File: config.mk
export PLATFORM = asap7
export DESIGN_NAME = mem_arbiter_flat
export DESIGN_NICKNAME = d
export VERILOG_FILES = /design/src/rtl/mem_arbiter_if.sv /design/src/rtl/mem_arbiter.sv /design/src/flat_wrapper.sv
export SDC_FILE = /design/constraint.sdc
export NUM_CORES = 1
export LEC_CHECK = 0
export BUFFER_PORTS_ARGS = -buffer_cell BUFx2_ASAP7_75t_R
export CAP_MARGIN = 20
export CORE_ASPECT_RATIO = 1.25
export CORE_UTILIZATION = 30
export CORNER = TC
export CTS_CLUSTER_SIZE = 40
export DETAILED_ROUTE_END_ITERATION = 16
export GPL_TIMING_DRIVEN = 0
export PLACE_DENSITY = 0.83
export SLEW_MARGIN = 20
export SYNTH_ARGS = -nofsm -noshare
export SYNTH_HDL_FRONTEND = slang
export SYNTH_SLANG_ARGS = --single-unit
File: constraint.sdc
# times in ps, capacitances in fF
create_clock -name clk -period 250 [get_ports clk]
set_input_delay 50 -clock clk [delete_from_list [all_inputs] [get_ports clk]]
set_output_delay 50 -clock clk [all_outputs]
set_load 1 [all_outputs]
File: src/rtl/mem_arbiter_if.sv
// Request/grant and memory-bus signals shared between mem_arbiter, its two
// requesters and the RAM.
interface mem_arbiter_if #(
    parameter int unsigned AW = 8,
    parameter int unsigned DW = 32
);
    logic          req0, req1;
    logic          lock0, lock1;
    logic          we0, we1;
    logic [AW-1:0] addr0, addr1;
    logic [DW-1:0] wdata0, wdata1;
    logic          gnt0, gnt1;
    logic          rvalid0, rvalid1;
    logic [DW-1:0] rdata;
    logic          mem_en, mem_we;
    logic [AW-1:0] mem_addr;
    logic [DW-1:0] mem_wdata;
    logic [DW-1:0] mem_rdata;

    modport slave (
        input  req0, req1, lock0, lock1, we0, we1, addr0, addr1, wdata0, wdata1, mem_rdata,
        output gnt0, gnt1, rvalid0, rvalid1, rdata, mem_en, mem_we, mem_addr, mem_wdata
    );

    modport master (
        output req0, req1, lock0, lock1, we0, we1, addr0, addr1, wdata0, wdata1, mem_rdata,
        input  gnt0, gnt1, rvalid0, rvalid1, rdata, mem_en, mem_we, mem_addr, mem_wdata
    );
endinterface

File: src/rtl/mem_arbiter.sv
// Two-port round-robin arbiter for a single-port synchronous RAM, with
// locked bursts capped at MAX_BURST accesses per grant.
module mem_arbiter #(
    parameter int unsigned AW        = 8,
    parameter int unsigned DW        = 32,
    parameter int unsigned MAX_BURST = 4
) (
    input logic           clk,
    input logic           rst,
    mem_arbiter_if.slave  bus
);
    localparam int unsigned CW = $clog2(MAX_BURST) + 1;

    typedef enum logic [1:0] {StIdle, StBusy0, StBusy1} state_e;

    state_e        state_q;
    logic          last_q;
    logic [CW-1:0] cnt_q;
    logic          rvalid0_q, rvalid1_q;

    logic          acc0, acc1;
    logic [CW-1:0] cnt_inc;
    logic [AW-1:0] addr_sel;
    logic [DW-1:0] wdata_sel;

    // Grants come from state alone so there is no comb path from req to gnt.
    assign bus.gnt0    = (state_q == StBusy0);
    assign bus.gnt1    = (state_q == StBusy1);
    assign acc0        = bus.gnt0 & bus.req0;
    assign acc1        = bus.gnt1 & bus.req1;
    assign cnt_inc     = cnt_q + CW'(1);
    assign bus.rvalid0 = rvalid0_q;
    assign bus.rvalid1 = rvalid1_q;
    assign bus.rdata   = bus.mem_rdata;

    always_comb begin
        addr_sel      = '0;
        wdata_sel     = '0;
        bus.mem_en    = 1'b0;
        bus.mem_we    = 1'b0;
        if (acc0) begin
            bus.mem_en = 1'b1;
            bus.mem_we = bus.we0;
            addr_sel   = bus.addr0;
            wdata_sel  = bus.wdata0;
        end else if (acc1) begin
            bus.mem_en = 1'b1;
            bus.mem_we = bus.we1;
            addr_sel   = bus.addr1;
            wdata_sel  = bus.wdata1;
        end
        bus.mem_addr  = addr_sel;
        bus.mem_wdata = wdata_sel;
    end

    always_ff @(posedge clk) begin
        if (rst) begin
            state_q   <= StIdle;
            last_q    <= 1'b1;
            cnt_q     <= '0;
            rvalid0_q <= 1'b0;
            rvalid1_q <= 1'b0;
        end else begin
            rvalid0_q <= acc0 & ~bus.we0;
            rvalid1_q <= acc1 & ~bus.we1;
            case (state_q)
                StIdle: begin
                    cnt_q <= '0;
                    // On a tie the port that did not own the memory last wins.
                    if (bus.req0 && (!bus.req1 || last_q)) state_q <= StBusy0;
                    else if (bus.req1)                      state_q <= StBusy1;
                end
                StBusy0: begin
                    if (acc0 && bus.lock0 && (cnt_inc < CW'(MAX_BURST))) begin
                        cnt_q <= cnt_inc;
                    end else begin
                        last_q <= 1'b0;
                        cnt_q  <= '0;
                        if (bus.req1)      state_q <= StBusy1;
                        else if (!bus.req0) state_q <= StIdle;
                    end
                end
                StBusy1: begin
                    if (acc1 && bus.lock1 && (cnt_inc < CW'(MAX_BURST))) begin
                        cnt_q <= cnt_inc;
                    end else begin
                        last_q <= 1'b1;
                        cnt_q  <= '0;
                        if (bus.req0)      state_q <= StBusy0;
                        else if (!bus.req1) state_q <= StIdle;
                    end
                end
                default: state_q <= StIdle;
            endcase
        end
    end
endmodule

File: src/flat_wrapper.sv
// flat-port wrapper written by rule: the top's interface ports become plain ports
module mem_arbiter_flat 
#(
    parameter int unsigned AW        = 8,
    parameter int unsigned DW        = 32,
    parameter int unsigned MAX_BURST = 4
)
  (clk, rst, bus_req0, bus_req1, bus_lock0, bus_lock1, bus_we0, bus_we1, bus_addr0, bus_addr1, bus_wdata0, bus_wdata1, bus_mem_rdata, bus_gnt0, bus_gnt1, bus_rvalid0, bus_rvalid1, bus_rdata, bus_mem_en, bus_mem_we, bus_mem_addr, bus_mem_wdata);
  mem_arbiter_if #(.AW(AW), .DW(DW)) bus_i ();
  input logic clk;
  input logic rst;
  input wire logic [$bits(bus_i.req0)-1:0] bus_req0;
  input wire logic [$bits(bus_i.req1)-1:0] bus_req1;
  input wire logic [$bits(bus_i.lock0)-1:0] bus_lock0;
  input wire logic [$bits(bus_i.lock1)-1:0] bus_lock1;
  input wire logic [$bits(bus_i.we0)-1:0] bus_we0;
  input wire logic [$bits(bus_i.we1)-1:0] bus_we1;
  input wire logic [$bits(bus_i.addr0)-1:0] bus_addr0;
  input wire logic [$bits(bus_i.addr1)-1:0] bus_addr1;
  input wire logic [$bits(bus_i.wdata0)-1:0] bus_wdata0;
  input wire logic [$bits(bus_i.wdata1)-1:0] bus_wdata1;
  input wire logic [$bits(bus_i.mem_rdata)-1:0] bus_mem_rdata;
  output wire logic [$bits(bus_i.gnt0)-1:0] bus_gnt0;
  output wire logic [$bits(bus_i.gnt1)-1:0] bus_gnt1;
  output wire logic [$bits(bus_i.rvalid0)-1:0] bus_rvalid0;
  output wire logic [$bits(bus_i.rvalid1)-1:0] bus_rvalid1;
  output wire logic [$bits(bus_i.rdata)-1:0] bus_rdata;
  output wire logic [$bits(bus_i.mem_en)-1:0] bus_mem_en;
  output wire logic [$bits(bus_i.mem_we)-1:0] bus_mem_we;
  output wire logic [$bits(bus_i.mem_addr)-1:0] bus_mem_addr;
  output wire logic [$bits(bus_i.mem_wdata)-1:0] bus_mem_wdata;
  assign bus_i.req0 = bus_req0;
  assign bus_i.req1 = bus_req1;
  assign bus_i.lock0 = bus_lock0;
  assign bus_i.lock1 = bus_lock1;
  assign bus_i.we0 = bus_we0;
  assign bus_i.we1 = bus_we1;
  assign bus_i.addr0 = bus_addr0;
  assign bus_i.addr1 = bus_addr1;
  assign bus_i.wdata0 = bus_wdata0;
  assign bus_i.wdata1 = bus_wdata1;
  assign bus_i.mem_rdata = bus_mem_rdata;
  assign bus_gnt0 = bus_i.gnt0;
  assign bus_gnt1 = bus_i.gnt1;
  assign bus_rvalid0 = bus_i.rvalid0;
  assign bus_rvalid1 = bus_i.rvalid1;
  assign bus_rdata = bus_i.rdata;
  assign bus_mem_en = bus_i.mem_en;
  assign bus_mem_we = bus_i.mem_we;
  assign bus_mem_addr = bus_i.mem_addr;
  assign bus_mem_wdata = bus_i.mem_wdata;
  mem_arbiter #(.AW(AW), .DW(DW), .MAX_BURST(MAX_BURST)) u_core (.clk(clk), .rst(rst), .bus(bus_i));
endmodule
==> results.md, run 1 <==
* # IOs at roughly 200
* Fin crit share at 1.10
* Final min period at 275 ps
* Worst hold slack at a little over 30 ps
* Critical Path AT at between 200 and 250 ps
* Top delay family on crit path: buffers and inverters
* Routability cong. at approximately 0.6
* Cell mode on critical path: BUFx6f
* Cell count after synthesis at around 140
* Slowest stage delay, CP at about 53 ps
* Detailed Routing Iterations Pass 1 at 2
* Remaining antenna violation count after routing at 0
* Critical Path Start Type: flop
* RR Endpoint: u_core.state_q[1]
* Number of distinct library cells after synthesis at 23
* WL final at between 700 and 800 um
* # H-tree levels at 1
* Min-delay worst type: in -> reg
* Hold Path End: u_core.cnt_q[0]
* Pwr dens at 7300 nW/um2
* Slew of the pin with the lowest slew margin at between 50 and 60 ps
* Worst Path Buf+Inv at 3
* Largest net degree at the start of global routing at 11
* M4 layer usage reported by global route at 0.112
* First-pass GRT wire length at between 1000 and 1500 um
* M3 Use GR at 0.207
* Crit path kind: reg -> out
* Max Slew Vio Count at 0
* Clock latency on the worst-skew pair at between 30 and 40 ps
* NumNets Final at between 400 and 500
* Clock Tree Buf Depth at 2
* Global route total overflow at 0
* RSZ-0062 raised after global routing: yes
* Critical R2R Launch: u_core.state_q[0]
* Hold Crit Start: rst
* DIE HEIGHT at 9.80 um
* Setup WS post-layout at -25.1 ps
* Die ar. at 80.7 um2
* Cell depth of the worst hold path at 2
* P&R area growth vs syn at 116%
* R2R cell count at 8
* Slowest CP cell: DFFHQNx1
* Dpl hpwl at approximately 630 um
* Num rows at 28
* Length of routed wiring on M2 at 196 um
* Crit path required time at roughly 200 ps
* Total GRT Usage at 0.114
* Ant diodes at 0
* Clock slew at reported path FFs at approximately 15 ps
* Wire length per cell at ~2 um
* Worst Setup End Kind: primary output
* Final hold viol count at 0
* Post-CTS Hold Buffers at 0
* Post-Syn Area per Cell at a little over 0.1 um2
* DR WL M4 at 154 um
* Critical-path cell list: BUFx6f, AND3x4, BUFx6f, AO32x1, BUFx3
* Max FO, Critical Path at 10
* CTS tree: done
* M3 Wirelength at between 300 and 400 um
* DR iter-0 viols at 62
* TritonCTS buffer count at 3
* Max-cap violations at 0
* Setup TNS at -861 ps
* #FFs+latches synth at 7
* Via count at between 2000 and 2500
* M2 Track Usage GR at 0.171
* Drc violations at 0
* Initial Utilization at 0.311
* Cell area after synthesis at roughly 15 um2
* CTS root buf: BUFx2
* Peak supply drop at ~1900 uV
* Seq/Total Area, Yosys at 0.140
* Status: finished, violations left
* Share of layout cells above drive strength 1 at 0.753
* Core Area at about 47 um2
* Net count after synthesis at between 200 and 300
* Ys Warns at 1
* Most Used Layer, Global Route: M3
* Fmax at about 3600 MHz
* P_leak at 34.3 nW
* Pwr Total at between 0.0002 and 0.00025 W
* Worst slew margin at 0.832
* Vias in the first global route at between 2000 and 2500
* Port Buf Inserts at 165
* DIE WIDTH at 8.24 um
* Clk sinks at 7
* Clock skew at between 1.5 and 2 ps
* Final setup violation count at 42
* Failing checks: negative setup slack
* Via density per instance at roughly 6.4
* R2R Setup Slk at 4 ps
-- area by class of cell --
cell class	instances	area, um2
repair buffers	178	14.1
multi-input cells	76	8.79
plain buffers	47	4.17
clock buffers	4	0.292
inverters	12	0.598
flip-flops and latches	7	2.04
well taps	56	1.63
fillers	257	15.4
-- routing by layer --
| layer | vias to the layer above | part of all wire |
|---|---|---|
| M7 | - | 0 |
| M4 | 109 | 0.20 |
| M5 | 0 | 0.12 |
| M1 | 889 | - |
| M2 | 1125 | 0.25 |
| M3 | 294 | 0.42 |
| M6 | 0 | 0 |
-- registers in the layout (all words and copies together) (netlist names) --
signal / count
u_core.last_q: 1
u_core.state_q: 2
u_core.bus.rvalid0: 1
u_core.bus.rvalid1: 1
u_core.cnt_q: 2
-- cell families (layout without fill, tap and decap cells) --
logic type / after synthesis / in the layout / share of synthesized area
XOR/XNOR: 1 / 1 / 0.0120
AND/OR/NAND/NOR: 21 / 22 / 0.138
buffers and inverters: 59 / 241 / 0.280
AO/OA/AOI/OAI: 53 / 53 / 0.431
flip-flops: 7 / 7 / 0.140
-- cell usage in the layout, fill, tap and decap left out, types with 2 or more instances in the layout --
master and n:
BUFx2 163, BUFx3 51, AO32x1 42, BUFx6f 15, INVx1 10, DFFHQNx1 7, AND2x4 3, AND3x1 3
AOI211x1 3, OA21x2 3, OR2x2 3, AND2x2 2, AO21x1 2, AND4x1 2, AND5x1 2, NAND2x1 2
OR3x1 2, AOI21x1 2
-- stage by stage --
stage | utilization | setup WS (ps) | cells | area [um2]
finish | 0.673 | -25.1 | 380 | 31.6
global route | 0.673 | -32.1 | 380 | 31.6
CTS | 0.667 | -22.4 | 377 | 31.3
detailed placement | 0.602 | -12.3 | 362 | 28.3
global placement | 0.602 | -9.52 | 362 | 28.3
floorplan | - | 23.3 | 141 | 14.6
-- Yosys cell counts --
library cell	n	area share
OR2x2	3	0.018
BUFx6f	1	0.010
AND2x4	1	0.010
OR4x1	1	0.0070
DFFHQNx1	7	0.14
AOI211x1	3	0.036
INVx3	1	0.0050
OR3x2	1	0.0070
BUFx3	2	0.012
AND4x1	2	0.014
AO32x1	42	0.34
XNOR2x1	1	0.012
AND2x2	3	0.018
AO21x1	2	0.012
OA21x2	3	0.021
AND3x1	4	0.024
INVx1	11	0.033
BUFx2	44	0.22
AND5x1	2	0.016
NAND2x1	2	0.012
AOI21x1	2	0.016
OAI22x1	1	0.010
OR3x1	2	0.012
-- worst max path at each step --
stage,to,depth (start not counted),from
final,bus_mem_wdata[8],5,u_core.state_q[0]
after global routing,bus_mem_wdata[8],5,u_core.state_q[0]
after CTS,bus_mem_wdata[8],6,u_core.state_q[0]
after detailed placement,bus_mem_wdata[8],5,u_core.state_q[1]
after global placement,bus_mem_wdata[22],5,u_core.state_q[1]
after floorplan,bus_mem_addr[0],4,u_core.state_q[1]
-- where the power goes --
group          leakage [nW]  internal [W]  switching, W  total [W]
Combinational          32.5      0.000101     0.0000615   0.000163
Sequential             1.55     0.0000375    0.00000211  0.0000396
Clock                 0.273     0.0000161     0.0000123  0.0000284
-- what timing repair did --
item,CTS,global route
gates resized for setup,87,1
setup buffers,6,2
gates cloned,5,1
endpoints found under the setup margin,43,43
endpoints found under the hold margin,0,0
pin swaps,31,4
No activity file was read; power rests on OpenSTA's default activity.
==> run 2, diff against run 1 <==
- MAX_ROUTING_LAYER: unset -> M5
==> run 2 against run 1 <==
Compared with the run above: highest routed layer unchanged; clock power hardly changed; sequential share of layout area about the same; worst hold slack hardly changed; cell count did not move; largest power group unchanged; global-route usage up 3.4 points; total power grew 0.13%; worst setup slack better by 0.19 ps; clock skew up 0.11 ps; the flow still finishes with violations (negative setup slack); via count is 1.9% lower; core utilization increased by 0.16 points; largest cell class unchanged.
==> results.md, run 2 (synthesis gave the netlist of run 1 again) <==
* Status: finished, violations left
* Failing checks: negative setup slack
* Pwr dens at about 7300 nW/um2
* Dpl cell area at approximately 28 um2
* Logic gate share of total power at 0.706
* Post-CTS Hold Buffers at 0
* Port Buf Inserts at between 150 and 200
* Wire length per cell at 2.04 um
* Clk sinks at 7
* CTS tree: done
* Initial Utilization at 0.311
* Via density per instance at around 6.2
* Clock slew at reported path FFs at around 15 ps
* Final Util at 0.675
* Critical Path Start Type: flop
* # H-tree levels at 1
* # IOs at between 150 and 200
* Core Area at 46.9 um2
* Cell depth of the worst hold path at 2
* # fillers at between 200 and 300
* Vias in the first global route at about 2500
* Fin crit share at 1.10
* Final setup violation count at 42
* Peak supply drop at between 1500 and 2000 uV
* TritonCTS buffer count at 3
* DR iter-0 viols at 47
* Setup TNS at -864 ps
* Most frequent cells in the layout: BUFx2 (162), BUFx3 (51), AO32x1 (42)
* Setup WS post-layout at -24.9 ps
* Slew of the pin with the lowest slew margin at approximately 53 ps
* Last element of the critical path: bus_mem_wdata[8]
* Clock power share at 0.122
* Switch share at 0.328
* Psw at between 0.00007 and 0.00008 W
* P&R area growth vs syn at 117%
* Max Slew Vio Count at 0
* Crit path required time at ~200 ps
* Dpl hpwl at 628 um
* DIE WIDTH at between 8 and 9 um
* NumNets Final at 445
* Clock latency on the worst-skew pair at roughly 37 ps
* Critical Path AT at between 200 and 250 ps
* CTS root buf: BUFx2
* Final instance area at 31.7 um2
* Placed Cells at 362
* RSZ-0062 raised after global routing: yes
* RR Endpoint: u_core.state_q[1]
* DIE HEIGHT at between 9 and 10 um
* Critical R2R Launch: u_core.state_q[0]
* Die ar. at ~81 um2
* Share of layout cells above drive strength 1 at 0.753
* Worst hold slack at about 30 ps
* Clock skew at between 1.5 and 2 ps
* Power Internal at about 0.00016 W
* Final hold viol count at 0
* Crit path kind: reg -> out
* Ant diodes at 0
* Routability cong. at roughly 0.64
* Worst Setup End Kind: primary output
* Remaining antenna violation count after routing at 0
* Total GRT Usage at 0.149
* Detailed Routing Iterations Pass 1 at 6
* Num rows at 28
* Max FO, Critical Path at 6
* R2R Setup Slk at around 4.0 ps
* Via count at ~2400
* Regs by FF count: u_core.cnt_q (2), u_core.state_q (2)
* P_leak at 34.6 nW
* Global route total overflow at 0
* Most common cell after layout, fill and taps aside: BUFx2
* Clock Tree Buf Depth at 2
* Worst setup startpoint: u_core.state_q[1]
* Fmax at approximately 3600 MHz
* Drc violations at 0
* R2R cell count at 8
* Max-cap violations at 0
* WL final at around 780 um
* First-pass GRT wire length at roughly 1200 um
* Final min period at around 270 ps
* Flop pwr share at 0.172
* Final Non-Filler Cells at 380
* Min-delay worst type: in -> reg
* Largest net degree at the start of global routing at 11
* Worst slew margin at 0.833
## run 2: changes by cell type in the layout (fill, tap and decap cells not counted)
cell / change
BUFx2: -1
BUFx6f: +1
## run 2: stage by stage
step           setup slack [ps]  total power [W]
2_1_floorplan              23.3         0.000107
3_3_place_gp              -9.56         0.000166
3_5_place_dp              -12.3         0.000167
4_1_cts                   -22.5         0.000228
5_1_grt                   -31.8         0.000240
6_report                  -24.9         0.000231
## run 2: layout make-up
class,count,area [um2],area share
Timing Repair Buffer,178,14.1,0.447
Multi-Input combinational cell,76,8.79,0.278
Buffer,47,4.17,0.132
Sequential cell,7,2.04,0.0645
Tap cell,56,1.63,0.0516
Inverter,12,0.598,0.0189
Clock buffer,4,0.292,0.00921
## run 2: layer usage
layer / vias up / GRT usage / routed length (um)
M6: 0 / - / 0
M3: 284 / 0.210 / 334
M1: 890 / - / -
M2: 1096 / 0.191 / 215
M4: 101 / 0.0886 / 132
M7: - / - / 0
M5: 0 / 0.0782 / 94
## run 2: critical path, stage by stage, from the launching register on
cell and delay [ps]:
DFFHQNx1 61, BUFx6f 26, AND2x4 26, BUFx6f 22
AO32x1 31, BUFx3 21
## run 2: worst min path at each step
stage	startpoint	to	slack, ps
2_1_floorplan	rst	u_core.cnt_q[0]	45
3_3_place_gp	rst	u_core.cnt_q[0]	71
3_5_place_dp	rst	u_core.cnt_q[0]	72
4_1_cts	rst	u_core.cnt_q[0]	30
5_1_grt	rst	u_core.cnt_q[0]	29
6_report	rst	u_core.cnt_q[0]	30
## run 2: repair_timing
| action | 4_1_cts | 5_1_grt |
|---|---|---|
| pin swaps | 31 | 3 |
| gates resized for setup | 87 | 4 |
| setup buffers | 6 | 2 |
| gates cloned | 5 | 1 |
| endpoints found under the setup margin | 43 | 43 |
## run 2: power groups by stage
stage               registers (W)  clock network [W]  logic (W)
floorplan               0.0000400                  0  0.0000672
global placement        0.0000401                  0   0.000126
detailed placement      0.0000402                  0   0.000127
CTS                     0.0000396          0.0000284   0.000160
global route            0.0000397          0.0000303   0.000170
finish                  0.0000396          0.0000283   0.000163
==> run 3, diff against run 2 <==
- SETUP_SLACK_MARGIN: unset -> 50.0
==> run 3 against run 2 <==
Compared with the run above: the flow still finishes with violations (negative setup slack); sequential cell count unchanged; critical endpoint is now bus_mem_wdata[24]; worst hold slack got worse by 0.58 ps; non-clock buffer count increased by 1; critical path depth up 1; clock skew grew 0.59 ps; cell count up 0.26%; critical path type unchanged; sequential share of layout area hardly changed; worst setup slack better by 2.2 ps; clock-buffer cell count stayed put; clock power decreased by 2%; fmax rose by 0.81%.
==> results.md, run 3 (synthesis gave the netlist of run 1 again) <==
* Die ar. at 80.7 um2
* P&R area growth vs syn at 119%
* Final instance area at approximately 32 um2
* Setup WS post-layout at -22.7 ps
* Dpl hpwl at 614 um
* Clk sinks at 7
* TritonCTS buffer count at 3
* Ant diodes at 0
* Initial Utilization at 0.311
* M3 Wirelength at roughly 320 um
* Setup TNS at -826 ps
* Slew of the pin with the lowest slew margin at 62.5 ps
* Max FO, Critical Path at 7
* Worst slew margin at 0.805
* Critical-path cell list: BUFx6f, INVx6, AND2x4, BUFx6f, AO32x1, BUFx3
* Final min period at about 270 ps
* Top delay family on crit path: buffers and inverters
* P_leak at roughly 35 nW
* Status: finished, violations left
* Via density per instance at 6.31
* Hold Crit Start: rst
* Pwr dens at roughly 7200 nW/um2
* # IOs at 198
* Failing checks: negative setup slack
* R2R Setup Slk at -4 ps
* Storage cell area at a little over 2 um2
* Remaining antenna violation count after routing at 0
* NumNets Final at roughly 450
* Worst Path Buf+Inv at 4
* Critical R2R Launch: u_core.state_q[0]
* Max-cap violations at 0
* Clock skew at about 2.4 ps
* WL final at between 700 and 800 um
* Slowest CP cell: DFFHQNx1
* DR WL M4 at ~110 um
* # fillers at 251
* Worst setup startpoint: u_core.state_q[0]
* Num rows at 28
* Final setup violation count at 45
* Max Slew Vio Count at 0
* Fin crit share at 1.09
* Core Area at ~47 um2
* Cell depth of the worst hold path at 2
* Length of routed wiring on M2 at roughly 220 um
* Vias in the first global route at around 2500
* Worst Setup End Kind: primary output
* DR iter-0 viols at 37
* Share of layout cells above drive strength 1 at 0.760
* CTS root buf: BUFx2
* Fmax at 3670 MHz
* Peak supply drop at 1720 uV
* Global route total overflow at 0
* Min-delay worst type: in -> reg
* Post-CTS Hold Buffers at 0
* RSZ-0062 raised after global routing: yes
* DIE HEIGHT at slightly below 10 um
* Largest net degree at the start of global routing at 11
* Clock Tree Buf Depth at 2
* Detailed Routing Iterations Pass 1 at 3
* Multi-input gate area at roughly 9 um2
* Clock slew at reported path FFs at roughly 15 ps
* DIE WIDTH at roughly 8 um
* Cell mode on critical path: BUFx6f
* Port Buf Inserts at around 170
* # H-tree levels at 1
* Critical Path Start Type: flop
* Routability cong. at ~0.64
* Final hold viol count at 0
* Regs by FF count: u_core.cnt_q (2), u_core.state_q (2)
* RR Endpoint: u_core.state_q[1]
* Crit path required time at 200 ps
* Slowest stage delay, CP at about 53 ps
* Wire length per cell at 1.96 um
* CTS tree: done
* Total GRT Usage at 0.140
* Drc violations at 0
* Most frequent cells in the layout: BUFx2 (169), BUFx3 (44), AO32x1 (42)
* Hold Path End: u_core.cnt_q[0]
* R2R cell count at 8
* Worst hold slack at 29.8 ps
* Clock latency on the worst-skew pair at about 37 ps
* Crit path kind: reg -> out
* First-pass GRT wire length at 1100 um
* Most common cell after layout, fill and taps aside: BUFx2
* Dpl cell area at ~29 um2
* Critical Path AT at ~220 ps
* Via count at around 2400
-- run 3: cell types whose count changed in the layout (fill, tap and decap cells not counted), sizes merged --
cell and change:
BUF +1
-- run 3: worst max path at each step --
stage	endpoint	slack [ps]	cells after the start
floorplan	bus_mem_addr[4]	39	4
global placement	bus_mem_wdata[21]	11	5
detailed placement	bus_mem_wdata[21]	11	5
CTS	bus_mem_addr[4]	-22	5
global route	bus_mem_wdata[19]	-30	6
finish	bus_mem_wdata[24]	-23	6
-- run 3: layout make-up --
class | count | share of cell area
plain buffers | 47 | 0.131
inverters | 12 | 0.0192
well taps | 56 | 0.0512
multi-input cells | 76 | 0.282
repair buffers | 179 | 0.444
clock buffers | 4 | 0.00914
flip-flops and latches | 7 | 0.0640
-- run 3: power breakdown --
part           switching, W  internal [W]   total, W
clock network     0.0000118     0.0000161  0.0000278
logic             0.0000610      0.000102   0.000163
registers        0.00000221     0.0000375  0.0000398
-- run 3: metal layers --
metal	track usage	part of all wire	vias up
M7	-	0	-
M6	-	0	0
M5	0.0892	0.14	0
M4	0.0590	0.14	112
M3	0.201	0.43	275
M2	0.182	0.29	1128
M1	-	-	890
-- run 3: what timing repair did --
action | CTS | global route
resized for setup | 20 | 44
pin swaps | 1 | 9
setup buffers | 5 | 5
setup endpoints to repair | 47 | 49
gates cloned | 4 | 1
-- run 3: through the flow --
stage | util | power (W) | std cells | setup WS [ps]
3_3_place_gp | 0.616 | 0.000173 | 362 | 11.2
3_5_place_dp | 0.616 | 0.000174 | 362 | 11.5
6_report | 0.680 | 0.000231 | 381 | -22.7
4_1_cts | 0.647 | 0.000216 | 375 | -22.4
5_1_grt | 0.680 | 0.000239 | 381 | -29.9
2_1_floorplan | - | 0.000114 | 141 | 39.3
